File: src/rtl/vga_pkg.sv
// vga_pkg: shared timing defaults, frame-size helpers and pixel types
package vga_pkg;
  localparam int H_ACTIVE_D = 800;
  localparam int H_FP_D     = 40;
  localparam int H_SYNC_D   = 128;
  localparam int H_BP_D     = 88;
  localparam int V_ACTIVE_D = 600;
  localparam int V_FP_D     = 1;
  localparam int V_SYNC_D   = 4;
  localparam int V_BP_D     = 23;
  localparam int RGB_W      = 3;
  typedef enum logic {MIX_OR = 1'b0, MIX_PRIO = 1'b1} mix_mode_e;
  function automatic int h_total(int a, int fp, int s, int bp);
    return a + fp + s + bp;
  endfunction
  function automatic int v_total(int a, int fp, int s, int bp);
    return a + fp + s + bp;
  endfunction
endpackage

File: src/rtl/vga_timing_gen.sv
// vga_timing_gen: pixel/line counters with raw sync, active and frame-start
module vga_timing_gen import vga_pkg::*; #(
  parameter int   H_ACTIVE = H_ACTIVE_D,
  parameter int   H_FP     = H_FP_D,
  parameter int   H_SYNC   = H_SYNC_D,
  parameter int   H_BP     = H_BP_D,
  parameter int   V_ACTIVE = V_ACTIVE_D,
  parameter int   V_FP     = V_FP_D,
  parameter int   V_SYNC   = V_SYNC_D,
  parameter int   V_BP     = V_BP_D,
  parameter logic SYNC_POL = 1'b1
) (
  input  logic        clk,
  input  logic        rst_n,
  output logic [10:0] c1,
  output logic [10:0] c2,
  output logic        hsync,
  output logic        vsync,
  output logic        active,
  output logic        frame_start
);
  localparam logic [10:0] H_END  = 11'(h_total(H_ACTIVE, H_FP, H_SYNC, H_BP) - 1);
  localparam logic [10:0] V_END  = 11'(v_total(V_ACTIVE, V_FP, V_SYNC, V_BP) - 1);
  localparam logic [10:0] HS_BEG = 11'(H_ACTIVE + H_FP);
  localparam logic [10:0] HS_END = 11'(H_ACTIVE + H_FP + H_SYNC);
  localparam logic [10:0] VS_BEG = 11'(V_ACTIVE + V_FP);
  localparam logic [10:0] VS_END = 11'(V_ACTIVE + V_FP + V_SYNC);
  localparam logic [10:0] HA     = 11'(H_ACTIVE);
  localparam logic [10:0] VA     = 11'(V_ACTIVE);
  logic [10:0] c1_q, c1_d, c2_q, c2_d;
  // column wraps at end of line; line advances only on that wrap
  always_comb begin
    c1_d = (c1_q == H_END) ? 11'd0 : c1_q + 11'd1;
    c2_d = (c1_q != H_END) ? c2_q : (c2_q == V_END) ? 11'd0 : c2_q + 11'd1;
  end
  // counter registers
  always_ff @(posedge clk or negedge rst_n) begin
    if (!rst_n) begin
      c1_q <= '0;
      c2_q <= '0;
    end else begin
      c1_q <= c1_d;
      c2_q <= c2_d;
    end
  end
  assign c1          = c1_q;
  assign c2          = c2_q;
  assign hsync       = (c1_q >= HS_BEG && c1_q < HS_END) ? SYNC_POL : ~SYNC_POL;
  assign vsync       = (c2_q >= VS_BEG && c2_q < VS_END) ? SYNC_POL : ~SYNC_POL;
  assign active      = (c1_q < HA) && (c2_q < VA);
  assign frame_start = (c1_q == '0) && (c2_q == '0);
endmodule

File: src/rtl/vga_layer_mixer.sv
// vga_layer_mixer: VGA timing with per-frame shadowed multi-layer colour mixing
module vga_layer_mixer import vga_pkg::*; #(
  parameter int   H_ACTIVE   = H_ACTIVE_D,
  parameter int   H_FP       = H_FP_D,
  parameter int   H_SYNC     = H_SYNC_D,
  parameter int   H_BP       = H_BP_D,
  parameter int   V_ACTIVE   = V_ACTIVE_D,
  parameter int   V_FP       = V_FP_D,
  parameter int   V_SYNC     = V_SYNC_D,
  parameter int   V_BP       = V_BP_D,
  parameter logic SYNC_POL   = 1'b1,
  parameter int   NUM_LAYERS = 4,
  parameter int   LAYER_LAT  = 1
) (
  input  logic                        clk,
  input  logic                        rst_n,
  input  logic [RGB_W*NUM_LAYERS-1:0] layer_rgb,
  input  logic [NUM_LAYERS-1:0]       cfg_layer_en,
  input  logic                        cfg_mode,
  output logic [10:0]                 c1,
  output logic [10:0]                 c2,
  output logic                        HSYNC_Sig,
  output logic                        VSYNC_Sig,
  output logic [4:0]                  Red_Sig,
  output logic [5:0]                  Green_Sig,
  output logic [4:0]                  Blue_Sig,
  output logic                        de,
  output logic                        frame_start
);
  localparam int D = LAYER_LAT + 1;
  typedef struct packed {logic fs; logic act; logic vs; logic hs;} ctl_t;
  localparam ctl_t CTL_IDLE = '{fs: 1'b0, act: 1'b0, vs: ~SYNC_POL, hs: ~SYNC_POL};
  logic hs_raw, vs_raw, act_raw, fs_raw;
  ctl_t pipe_q [D];
  ctl_t pipe_d [D];
  ctl_t ctl_o;
  logic [NUM_LAYERS-1:0] en_q, en_d;
  mix_mode_e mode_q, mode_d;
  logic [RGB_W-1:0] rgb_q, rgb_d;
  vga_timing_gen #(
    .H_ACTIVE(H_ACTIVE), .H_FP(H_FP), .H_SYNC(H_SYNC), .H_BP(H_BP),
    .V_ACTIVE(V_ACTIVE), .V_FP(V_FP), .V_SYNC(V_SYNC), .V_BP(V_BP),
    .SYNC_POL(SYNC_POL)
  ) u_timing (
    .clk(clk), .rst_n(rst_n), .c1(c1), .c2(c2),
    .hsync(hs_raw), .vsync(vs_raw), .active(act_raw), .frame_start(fs_raw)
  );
  // control delay line so sync/active/frame-start line up with the mixed pixel
  always_comb begin
    pipe_d[0] = '{fs: fs_raw, act: act_raw, vs: vs_raw, hs: hs_raw};
    for (int i = 1; i < D; i++) pipe_d[i] = pipe_q[i-1];
  end
  // config is captured only on the first pixel of a frame
  always_comb begin
    en_d   = fs_raw ? cfg_layer_en : en_q;
    mode_d = fs_raw ? mix_mode_e'(cfg_mode) : mode_q;
  end
  // OR blend, or highest-index enabled non-transparent layer wins
  always_comb begin
    rgb_d = '0;
    for (int i = 0; i < NUM_LAYERS; i++)
      if (en_q[i])
        rgb_d = (mode_q == MIX_PRIO) ? ((layer_rgb[RGB_W*i +: RGB_W] != '0) ? layer_rgb[RGB_W*i +: RGB_W] : rgb_d)
                                     : (rgb_d | layer_rgb[RGB_W*i +: RGB_W]);
  end
  // delay line, shadow config and mixed pixel registers
  always_ff @(posedge clk or negedge rst_n) begin
    if (!rst_n) begin
      for (int i = 0; i < D; i++) pipe_q[i] <= CTL_IDLE;
      en_q   <= '0;
      mode_q <= MIX_OR;
      rgb_q  <= '0;
    end else begin
      for (int i = 0; i < D; i++) pipe_q[i] <= pipe_d[i];
      en_q   <= en_d;
      mode_q <= mode_d;
      rgb_q  <= rgb_d;
    end
  end
  assign ctl_o       = pipe_q[D-1];
  assign HSYNC_Sig   = ctl_o.hs;
  assign VSYNC_Sig   = ctl_o.vs;
  assign de          = ctl_o.act;
  assign frame_start = ctl_o.fs;
  assign Red_Sig     = {5{rgb_q[2] & ctl_o.act}};
  assign Green_Sig   = {6{rgb_q[1] & ctl_o.act}};
  assign Blue_Sig    = {5{rgb_q[0] & ctl_o.act}};
endmodule
File: config.mk
export PLATFORM = ihp-sg13g2
export DESIGN_NAME = vga_layer_mixer
export DESIGN_NICKNAME = d
export VERILOG_FILES = /design/src/rtl/vga_pkg.sv /design/src/rtl/vga_timing_gen.sv /design/src/rtl/vga_layer_mixer.sv
export SDC_FILE = /design/constraint.sdc
export NUM_CORES = 1
export LEC_CHECK = 0
export BUFFER_PORTS_ARGS = -buffer_cell sg13g2_buf_2
export CAP_MARGIN = 10
export CELL_PAD_IN_SITES_DETAIL_PLACEMENT = 2
export CELL_PAD_IN_SITES_GLOBAL_PLACEMENT = 2
export CORE_ASPECT_RATIO = 1.1
export CORE_MARGIN = 20
export CORE_UTILIZATION = 34
export CTS_BUF_LIST = sg13g2_buf_8 sg13g2_buf_16
export DETAILED_ROUTE_END_ITERATION = 8
export PLACE_DENSITY_LB_ADDON = 0.1
export SYNTH_ARGS = -nofsm -noshare
export SYNTH_HDL_FRONTEND = slang
export SYNTH_SLANG_ARGS = --single-unit
File: constraint.sdc
create_clock -name clk -period 1.4 [get_ports clk]
set_clock_uncertainty 0.15 [all_clocks]
set_input_delay 0 -clock clk [delete_from_list [all_inputs] [get_ports clk]]
set_output_delay 0 -clock clk [all_outputs]
set_load 0.1 [all_outputs]
# After elaboration in Yosys (flattened, before gate mapping)
# Cells that the tools add are included.
[op_classes] n_addsub=2 multipliers=0 div=0 magnitude_cmp=6 n_eq_ne=3 shifts=0 mux=16 bitwise=6 reduce_logical=10
[ops] op="$lt A11 B10 Y1 const B" n=4
[ops] op="$mux W3" n=12
[ops] op="$add A11 B1 Y11 const B" n=2
[ops] op="$ge A11 B10 Y1 const B" n=2
[ops] op="$logic_not A11 Y1" n=2
[ops] op="$mux W11" n=2
[ops] op="$reduce_bool A3 Y1" n=4
[ops] op="$eq A11 B10 Y1 const B" n=1
[ops] op="$eq A11 B11 Y1 const B" n=1
[ops] op="$ne A11 B11 Y1 const B" n=1
[ops] op="$or A3 B3 Y3" n=3
[ops] op="$logic_and A1 B1 Y1" n=4
[ops] op="$and A1 B1 Y1" n=3
[ops] op="$mux W1" n=2
[word_totals] register_bits=38 latchBits=0 mem_bits_rw=0 mem_bits_ro=0 inputBits=19 output_inout_bits=42 wordCells=56 n_memories=0

# Depth between registers and ports, before layout
# Gate-level depths: netlist (run 1).
[logic_depth] ltp_word=13 depth_mapped=6 ltp_nobuf=4

# Hierarchy
# A second synthesis (run 1) with hierarchy kept.
[hier_totals] hier_cells=181 area_unflattened_um2=3316.6
[modules_own_cells] mod="vga_timing_gen" instances=1 cells_per_inst=114 area_each_um2=2033.9 seq_area_each_um2=1077.8
[modules_own_cells] mod="vga_layer_mixer" instances=1 cells_per_inst=67 area_each_um2=1282.7 seq_area_each_um2=783.8

# Worst setup path before layout (run 1)
# No wires, ideal clock.
[synth_path] path_type="reg2reg" start="register u_timing.c1_q[1] (netlist: u_timing.c1[1])" end="register u_timing.c2_q[4] (netlist: u_timing.c2[4])" setup_time_ns=0.141 arrival_ns=1.282 required_time_ns=1.109 path_slack_ns=-0.172 path_stages_with_launch=7 n_path_buf=2 period_less_slack_ns=1.572 path_cell_list="dfrbpq_1 -> and4_1 -> and4_1 -> buf_2 -> buf_4 -> nor2_1 -> nor4_1"
[synth_via] elab_chain_len=1
[synth_rtl] item="start: declaration" line_no="vga_timing_gen.sv:30" rtl="logic [10:0] c1_q, c1_d, c2_q, c2_d;"
[synth_rtl] item="start signal: assignment" line_no="vga_timing_gen.sv:39" rtl="c1_q <= '0;"
[synth_rtl] item="start signal: assignment" line_no="vga_timing_gen.sv:42" rtl="c1_q <= c1_d;"
[synth_rtl] item="$ne A11 B11 Y1" line_no="vga_timing_gen.sv:34" rtl="c2_d = (c1_q != H_END) ? c2_q : (c2_q == V_END) ? 11'd0 : c2_q + 11'd1;"
[synth_rtl] item="end signal: assignment" line_no="vga_timing_gen.sv:40" rtl="c2_q <= '0;"
[synth_rtl] item="end signal: assignment" line_no="vga_timing_gen.sv:43" rtl="c2_q <= c2_d;"
[synth_rtl] item="end: declaration" line_no="vga_timing_gen.sv:30"
# Every way passes these cells.
# A chain may end at the register's enable or synchronous reset.

# Final worst setup path (run 1)
[layout_path] start="input port layer_rgb[10]" end="register rgb_q[1]"
[layout_via] elab_chain_len=4 word_cells_on_any_way=5 classes_between="mux: 3; bitwise: 1; reduce/logical: 1"
[layout_rtl] item="start: declaration" line_no="vga_layer_mixer.sv:17" rtl="input logic [RGB_W*NUM_LAYERS-1:0] layer_rgb,"
[layout_rtl] item="$reduce_bool A3 Y1" line_no="vga_layer_mixer.sv:63" rtl="rgb_d = (mode_q == MIX_PRIO) ? ((layer_rgb[RGB_W*i +: RGB_W] != '0) ? layer_rgb[RGB_W*i +: RGB_W] : rgb_d)"
[layout_rtl] item="$mux W3" line_no="vga_layer_mixer.sv:63"
[layout_rtl] item="$mux W3 (*)" line_no="vga_layer_mixer.sv:63"
[layout_rtl] item="$mux W3 (*)" line_no="vga_layer_mixer.sv:62" rtl="if (en_q[i])"
[layout_rtl] item="net rgb_d[1]" line_no="vga_layer_mixer.sv:39" rtl="logic [RGB_W-1:0] rgb_q, rgb_d;"
[layout_rtl] item="end signal: assignment" line_no="vga_layer_mixer.sv:77" rtl="rgb_q <= rgb_d;"
[layout_rtl] item="end: declaration" line_no="vga_layer_mixer.sv:39"
# Mark *: on every way through the listed nets, which the timed path passes. The rest lies on a longest branch.

==> impl_metrics.env, run 1 <==
export IMPL_status="finished, final reports clean"
export IMPL_tritoncts="done"
export IMPL_hp_class="in -> reg"
export IMPL_grt_pass1_wl_um=13400
export IMPL_place_area_mm2=0.00393
export IMPL_drc_errors=0
export IMPL_holdPathEnd="rgb_q[2]"
export IMPL_drt_initial_drc_count=100
export IMPL_rr_worst_depth=5
export IMPL_max_stage_delay_ns=0.39
export IMPL_period_minus_slack_ns=1.35
export IMPL_crit_path_top_delay_cell="dlygate4sd3_1"
export IMPL_rows=27
export IMPL_min_delay_path_depth=4
export IMPL_yosys_area_top_type="dfrbpq_1"
export IMPL_ant_nets=0
export IMPL_synth_distinct_cells=30
export IMPL_hp_start="layer_rgb[8]"
export IMPL_r2r_end="u_timing.c2[5]"
export IMPL_yosys_warnings=1
export IMPL_core_area_mm2=0.00970
export IMPL_crit_chain="dlygate4sd3_1, buf_2, or3_1, nand3_1, a22oi_1, dlygate4sd3_1, o21ai_1"
export IMPL_tns_ns=0
export IMPL_path_common_cell="dlygate4sd3_1"
export IMPL_finalSetupViolCount=0
export IMPL_crit_path_max_fanout=3
export IMPL_timing_rr_start="u_timing.c1[6]"
export IMPL_start_util=0.352
export IMPL_nNetsFinal=288
export IMPL_vias=1644
export IMPL_hold_viol=0
export IMPL_irDropWorstVdd_uv=3680
export IMPL_cts_htree_levels=3
export IMPL_gr_usage_all_layers=0.0628
export IMPL_antenna_found_initial=0
export IMPL_syn2layout_area_growth_pct=31.3
export IMPL_drv_fanout=0
export IMPL_clock_fmax_mhz=738
export IMPL_grt_max_degree=9
export IMPL_post_route_period_util=0.967
export IMPL_wl_metal3_um=3590
export IMPL_synthTopCellsByArea="dfrbpq_1 55%, xnor2_1 5.5%, and2_1 4.3%"
export IMPL_synth_nets=202
export IMPL_p_leak_nw=347
export IMPL_drv_slew=0
export IMPL_die_area_mm2=0.0197
export IMPL_syn_inst=183
export IMPL_pwr_density_cell_mw_per_mm2=579
export IMPL_worstSetupStartpointType="input port"
export IMPL_syn_area_mm2=0.00341
export IMPL_cts_buffer_depth=2
export IMPL_arrival_ns=1.25
export IMPL_regArea_mm2=0.00190
export IMPL_drt_metal2_wl_um=4990
export IMPL_cp_end_kind="flop"
export IMPL_dr_pass1_iters=4
export IMPL_routabilityCongestion=0.481
export IMPL_grt_pass1_vias=1796
export IMPL_fin_area_mm2=0.00448
export IMPL_slew_headroom=0.902
export IMPL_layout_drive_gt1_share=0.365
export IMPL_wl_um=8670
export IMPL_insertedDiodeCount=0
export IMPL_nFillCells=630
export IMPL_worstMarginPinSlew_ns=0.247
export IMPL_taps=0
export IMPL_die_x_um=136
export IMPL_required_ns=1.30
export IMPL_multi_input_area_mm2=0.00136
export IMPL_postLayoutCoreUtil=0.462
export IMPL_synth_avg_cell_area_um2=18.6
export IMPL_wl_metal4_um=93
export IMPL_rrSetupSlack_ns=0.11
export IMPL_num_io_pins=61
export IMPL_hpwl_um=6400
export IMPL_vias_per_cell=6.00
export IMPL_cts_root_buf="buf_8"
export IMPL_cts_sinks=38
export IMPL_clk_pin_slew_ns=0.03
export IMPL_ys_seq_elements=38
export IMPL_synth_largest_type_area_fraction=0.545
export IMPL_maxCapViolations=0
export IMPL_clock_latency_ns=0.17
export IMPL_avgRoutedWirePerCell_um=31.7
export IMPL_grt_overflow=0
export IMPL_critical_path_class="in -> reg"
export IMPL_numPortBuffers=60
export IMPL_die_h_um=145
export IMPL_cts_buffers=9
export IMPL_yosysSeqAreaShare=0.545
==> cells in the mapped netlist (all sizes together) <==
cell     n
nand2b   4
nor2     5
xnor2   13
nand3    8
o21ai   13
mux2     6
or4      1
nand2    9
nor2b    1
a21oi    8
dfrbpq  38
or2      1
inv      4
and2    16
and4     4
nor4     5
xor2     3
and3     3
a22oi    7
nand3b   2
buf     19
nand4    5
or3      3
nor3     5
==> cells in the final DEF, fill, tap and decap left out, drive strengths merged <==
master       instances
or2                  1
xor2                 3
nand3b               2
dlygate4sd3         17
buf                 86
nor2b                1
nand2                9
nor3                 5
nor4                 5
a22oi                7
or4                  1
nand4                5
o21ai               13
mux2                 6
a21oi                8
and2                16
or3                  3
nand3                8
and3                 3
nand2b               4
dfrbpq              38
nor2                 5
inv                 11
xnor2               13
and4                 4
==> critical path, delay by kind of cell <==
family,cells,cell delay (ns)
buffers and inverters,3,0.82
AND/OR/NAND/NOR,2,0.25
AO/OA/AOI/OAI,2,0.17
==> cells by family after synthesis <==
logic type | synth area share
buffers and inverters | 0.0590
muxes | 0.0319
AOI/OAI and AO/OA | 0.0781
DFF | 0.545
xor gates and xnor gates | 0.0681
and+or+nand+nor | 0.217
==> registers in the layout, summed over array words and instances, names as in the netlist <==
| register | count |
|---|---|
| rgb_q | 3 |
| VSYNC_Sig | 1 |
| mode_q | 1 |
| u_timing.c2 | 11 |
| HSYNC_Sig | 1 |
| pipe_d | 4 |
| frame_start | 1 |
| en_q | 4 |
| de | 1 |
| u_timing.c1 | 11 |
==> cell type report <==
cell class | count | area share
inverters | 4 | 0.00486
flip-flops and latches | 38 | 0.423
repair buffers | 94 | 0.212
clock inverters | 7 | 0.00851
multi-input cells | 122 | 0.304
clock buffers | 9 | 0.0474
==> power by group <==
group	total [mW]	switching (mW)	internal [mW]
logic	0.321	0.233	0.0877
registers	1.47	0.00638	1.46
clock network	0.803	0.316	0.487
==> how the worst max path moves through the flow <==
stage                               start        endpoint  depth (start not counted)
after floorplan           u_timing.c2[10]         en_q[3]                          3
after global placement     u_timing.c1[3]  u_timing.c2[1]                          5
after detailed placement   u_timing.c1[6]  u_timing.c2[5]                          5
after CTS                  u_timing.c1[6]  u_timing.c2[5]                          5
after global routing         layer_rgb[9]        rgb_q[1]                          7
final                       layer_rgb[10]        rgb_q[1]                          7
==> stage by stage <==
stage                     hold WS, ns  power, mW  setup WS [ns]  std cells
final                          0.0361       2.59         0.0457        274
after detailed placement       0.0373       1.77         0.0320        240
after global placement         0.0346       1.76          0.101        240
after global routing           0.0474       2.66       -0.00437        274
after CTS                      0.0253       2.60         0.0158        274
after floorplan               -0.0530       1.70        0.00348        183
==> layer usage <==
metal,up-vias,share of wire,global-route usage
Metal4,0,0.011,0
Metal1,838,-,-
Metal3,21,0.41,0.0879
Metal5,-,0,0
Metal2,785,0.57,0.172
==> timing repair <==
action                                  4_1_cts  5_1_grt
hold buffers                                 18        0
endpoints found under the setup margin        0       12
gates resized for setup                       0        4
setup buffers                                 0        1
hold endpoints to repair                     11        0
Note: power is estimated with default switching activity, not from simulation.
==> run 2, diff against run 1 <==
CORE_UTILIZATION = 37   (was 34)
clock period = 1.65 ns   (was 1.4 ns; I/O delays follow)
==> impl_metrics.env, run 2 (synthesis gave the netlist of run 1 again) <==
export IMPL_start_util=0.396
export IMPL_hpwl_um=6270
export IMPL_grt_pass1_wl_um=12900
export IMPL_core_area_mm2=0.00862
export IMPL_ant_nets=0
export IMPL_status="finished, final reports clean"
export IMPL_grt_pass1_vias=1820
export IMPL_grt_max_degree=9
export IMPL_nNetsFinal=281
export IMPL_worst_slack_ns=0.183
export IMPL_wl_metal3_um=3520
export IMPL_slew_headroom=0.849
export IMPL_layout_commonest_cell="buf_2"
export IMPL_hold_viol=0
export IMPL_num_io_pins=61
export IMPL_tns_ns=0
export IMPL_period_minus_slack_ns=1.47
export IMPL_final_cells=262
export IMPL_cp_end_kind="flop"
export IMPL_routabilityCongestion=0.561
export IMPL_mostFrequentLayoutCells="61 x buf_2, 38 x dfrbpq_1, 17 x dlygate4sd3_1"
export IMPL_post_route_period_util=0.889
export IMPL_grt_overflow=0
export IMPL_hp_class="in -> reg"
export IMPL_use_metal3=0.0922
export IMPL_nFillCells=540
export IMPL_die_x_um=132
export IMPL_pwr_density_cell_mw_per_mm2=496
export IMPL_crit_path_max_fanout=8
export IMPL_drc_errors=0
export IMPL_vias=1632
export IMPL_grtUsagemetal4=0
export IMPL_syn2layout_area_growth_pct=27.5
export IMPL_wl_um=8350
export IMPL_cts_root_buf="buf_8"
export IMPL_metal2_usage=0.174
export IMPL_taps=0
export IMPL_maxCapViolations=0
export IMPL_drv_slew=0
export IMPL_drt_initial_drc_count=82
export IMPL_place_inst=234
export IMPL_worstMarginPinSlew_ns=0.379
export IMPL_vias_per_cell=6.23
export IMPL_clock_latency_ns=0.17
export IMPL_avgRoutedWirePerCell_um=31.9
export IMPL_dr_pass1_iters=4
export IMPL_insertedDiodeCount=0
export IMPL_cts_htree_levels=3
export IMPL_worstSetupStartpointType="flop"
export IMPL_clk_pin_slew_ns=0.03
export IMPL_critical_path_class="reg -> reg"
export IMPL_wl_metal4_um=96
export IMPL_drt_metal2_wl_um=4730
export IMPL_die_h_um=141
export IMPL_drv_fanout=0
export IMPL_irDropWorstVdd_uv=3880
export IMPL_p_leak_nw=289
export IMPL_grt_busiest_layer="Metal2"
export IMPL_rows=25
export IMPL_arrival_ns=1.34
export IMPL_antenna_found_initial=0
export IMPL_power_mw=2.16
export IMPL_finalSetupViolCount=0
export IMPL_required_ns=1.52
export IMPL_layout_drive_gt1_share=0.286
export IMPL_cts_buffers=9
export IMPL_postLayoutCoreUtil=0.505
export IMPL_clock_fmax_mhz=682
export IMPL_cts_sinks=38
export IMPL_numPortBuffers=60
export IMPL_gr_usage_all_layers=0.0637
export IMPL_tritoncts="done"
export IMPL_die_area_mm2=0.0185
export IMPL_cts_buffer_depth=2
export IMPL_dp_slack_ns=0.197
export IMPL_rsz0062_at_grt="no"
==> run 2: changes by cell type in the layout (fill, tap and decap cells not counted), moves of 3 or more <==
| cell | change |
|---|---|
| and2_1 | +3 |
| and2_2 | -3 |
| buf_1 | -6 |
| dfrbpq_1 | +19 |
| dfrbpq_2 | -19 |
| inv_1 | -5 |
==> run 2: path summary, 6_finish.rpt <==
kind | from | endpoint | slack, ns | cells past startpoint
max in group asynchronous | rst_n | frame_start | 0.62 | 4
min in group asynchronous | rst_n | u_timing.c1[8] | 0.31 | 2
max | u_timing.c1[1] | u_timing.c2[4] | 0.18 | 5
min | layer_rgb[7] | rgb_q[1] | 0.01 | 4
min reg2reg | pipe_d[0] | HSYNC_Sig | 0.04 | 0
max reg2reg | u_timing.c1[1] | u_timing.c2[4] | 0.18 | 5
==> run 2: power breakdown <==
part / total (mW) / internal, mW / switching (mW)
logic: 0.269 / 0.0720 / 0.197
registers: 1.24 / 1.24 / 0.00570
clock network: 0.645 / 0.403 / 0.242
==> run 2: area by class of cell <==
type,instances,area (µm²),share of cell area
Clock inverter,2,10.9,0.00250
Timing Repair Buffer,87,896,0.206
Clock buffer,9,212,0.0488
Inverter,4,21.8,0.00500
Multi-Input combinational cell,122,1350,0.310
Sequential cell,38,1860,0.428
==> run 2: routing by layer <==
metal   vias up  share of wire
Metal3       17           0.42
Metal1      820              -
Metal4        0          0.012
Metal2      795           0.57
Metal5        -              0
==> run 2: repair_timing <==
| action | in CTS | in global routing |
|---|---|---|
| hold buffers | 17 | 0 |
| hold endpoints to repair | 13 | 0 |
| gates resized for setup | 0 | 0 |
| setup buffers | 0 | 0 |
| setup endpoints to repair | 0 | 0 |
==> run 2: worst max-delay path, cell delays in order, from the launching register on <==
cell and delay (ns):
dfrbpq_1 0.25, and4_1 0.24, and4_1 0.27, buf_1 0.19
nor2_1 0.06, nor4_1 0.15
==> run 2: stage by stage <==
stage | hold slack (ns) | cell area [µm²]
3_3_place_gp | 0.0349 | 3850
3_5_place_dp | 0.0380 | 3850
4_1_cts | 0.00294 | 4350
6_report | 0.0143 | 4350
2_1_floorplan | -0.0530 | 3410
5_1_grt | 0.0257 | 4350
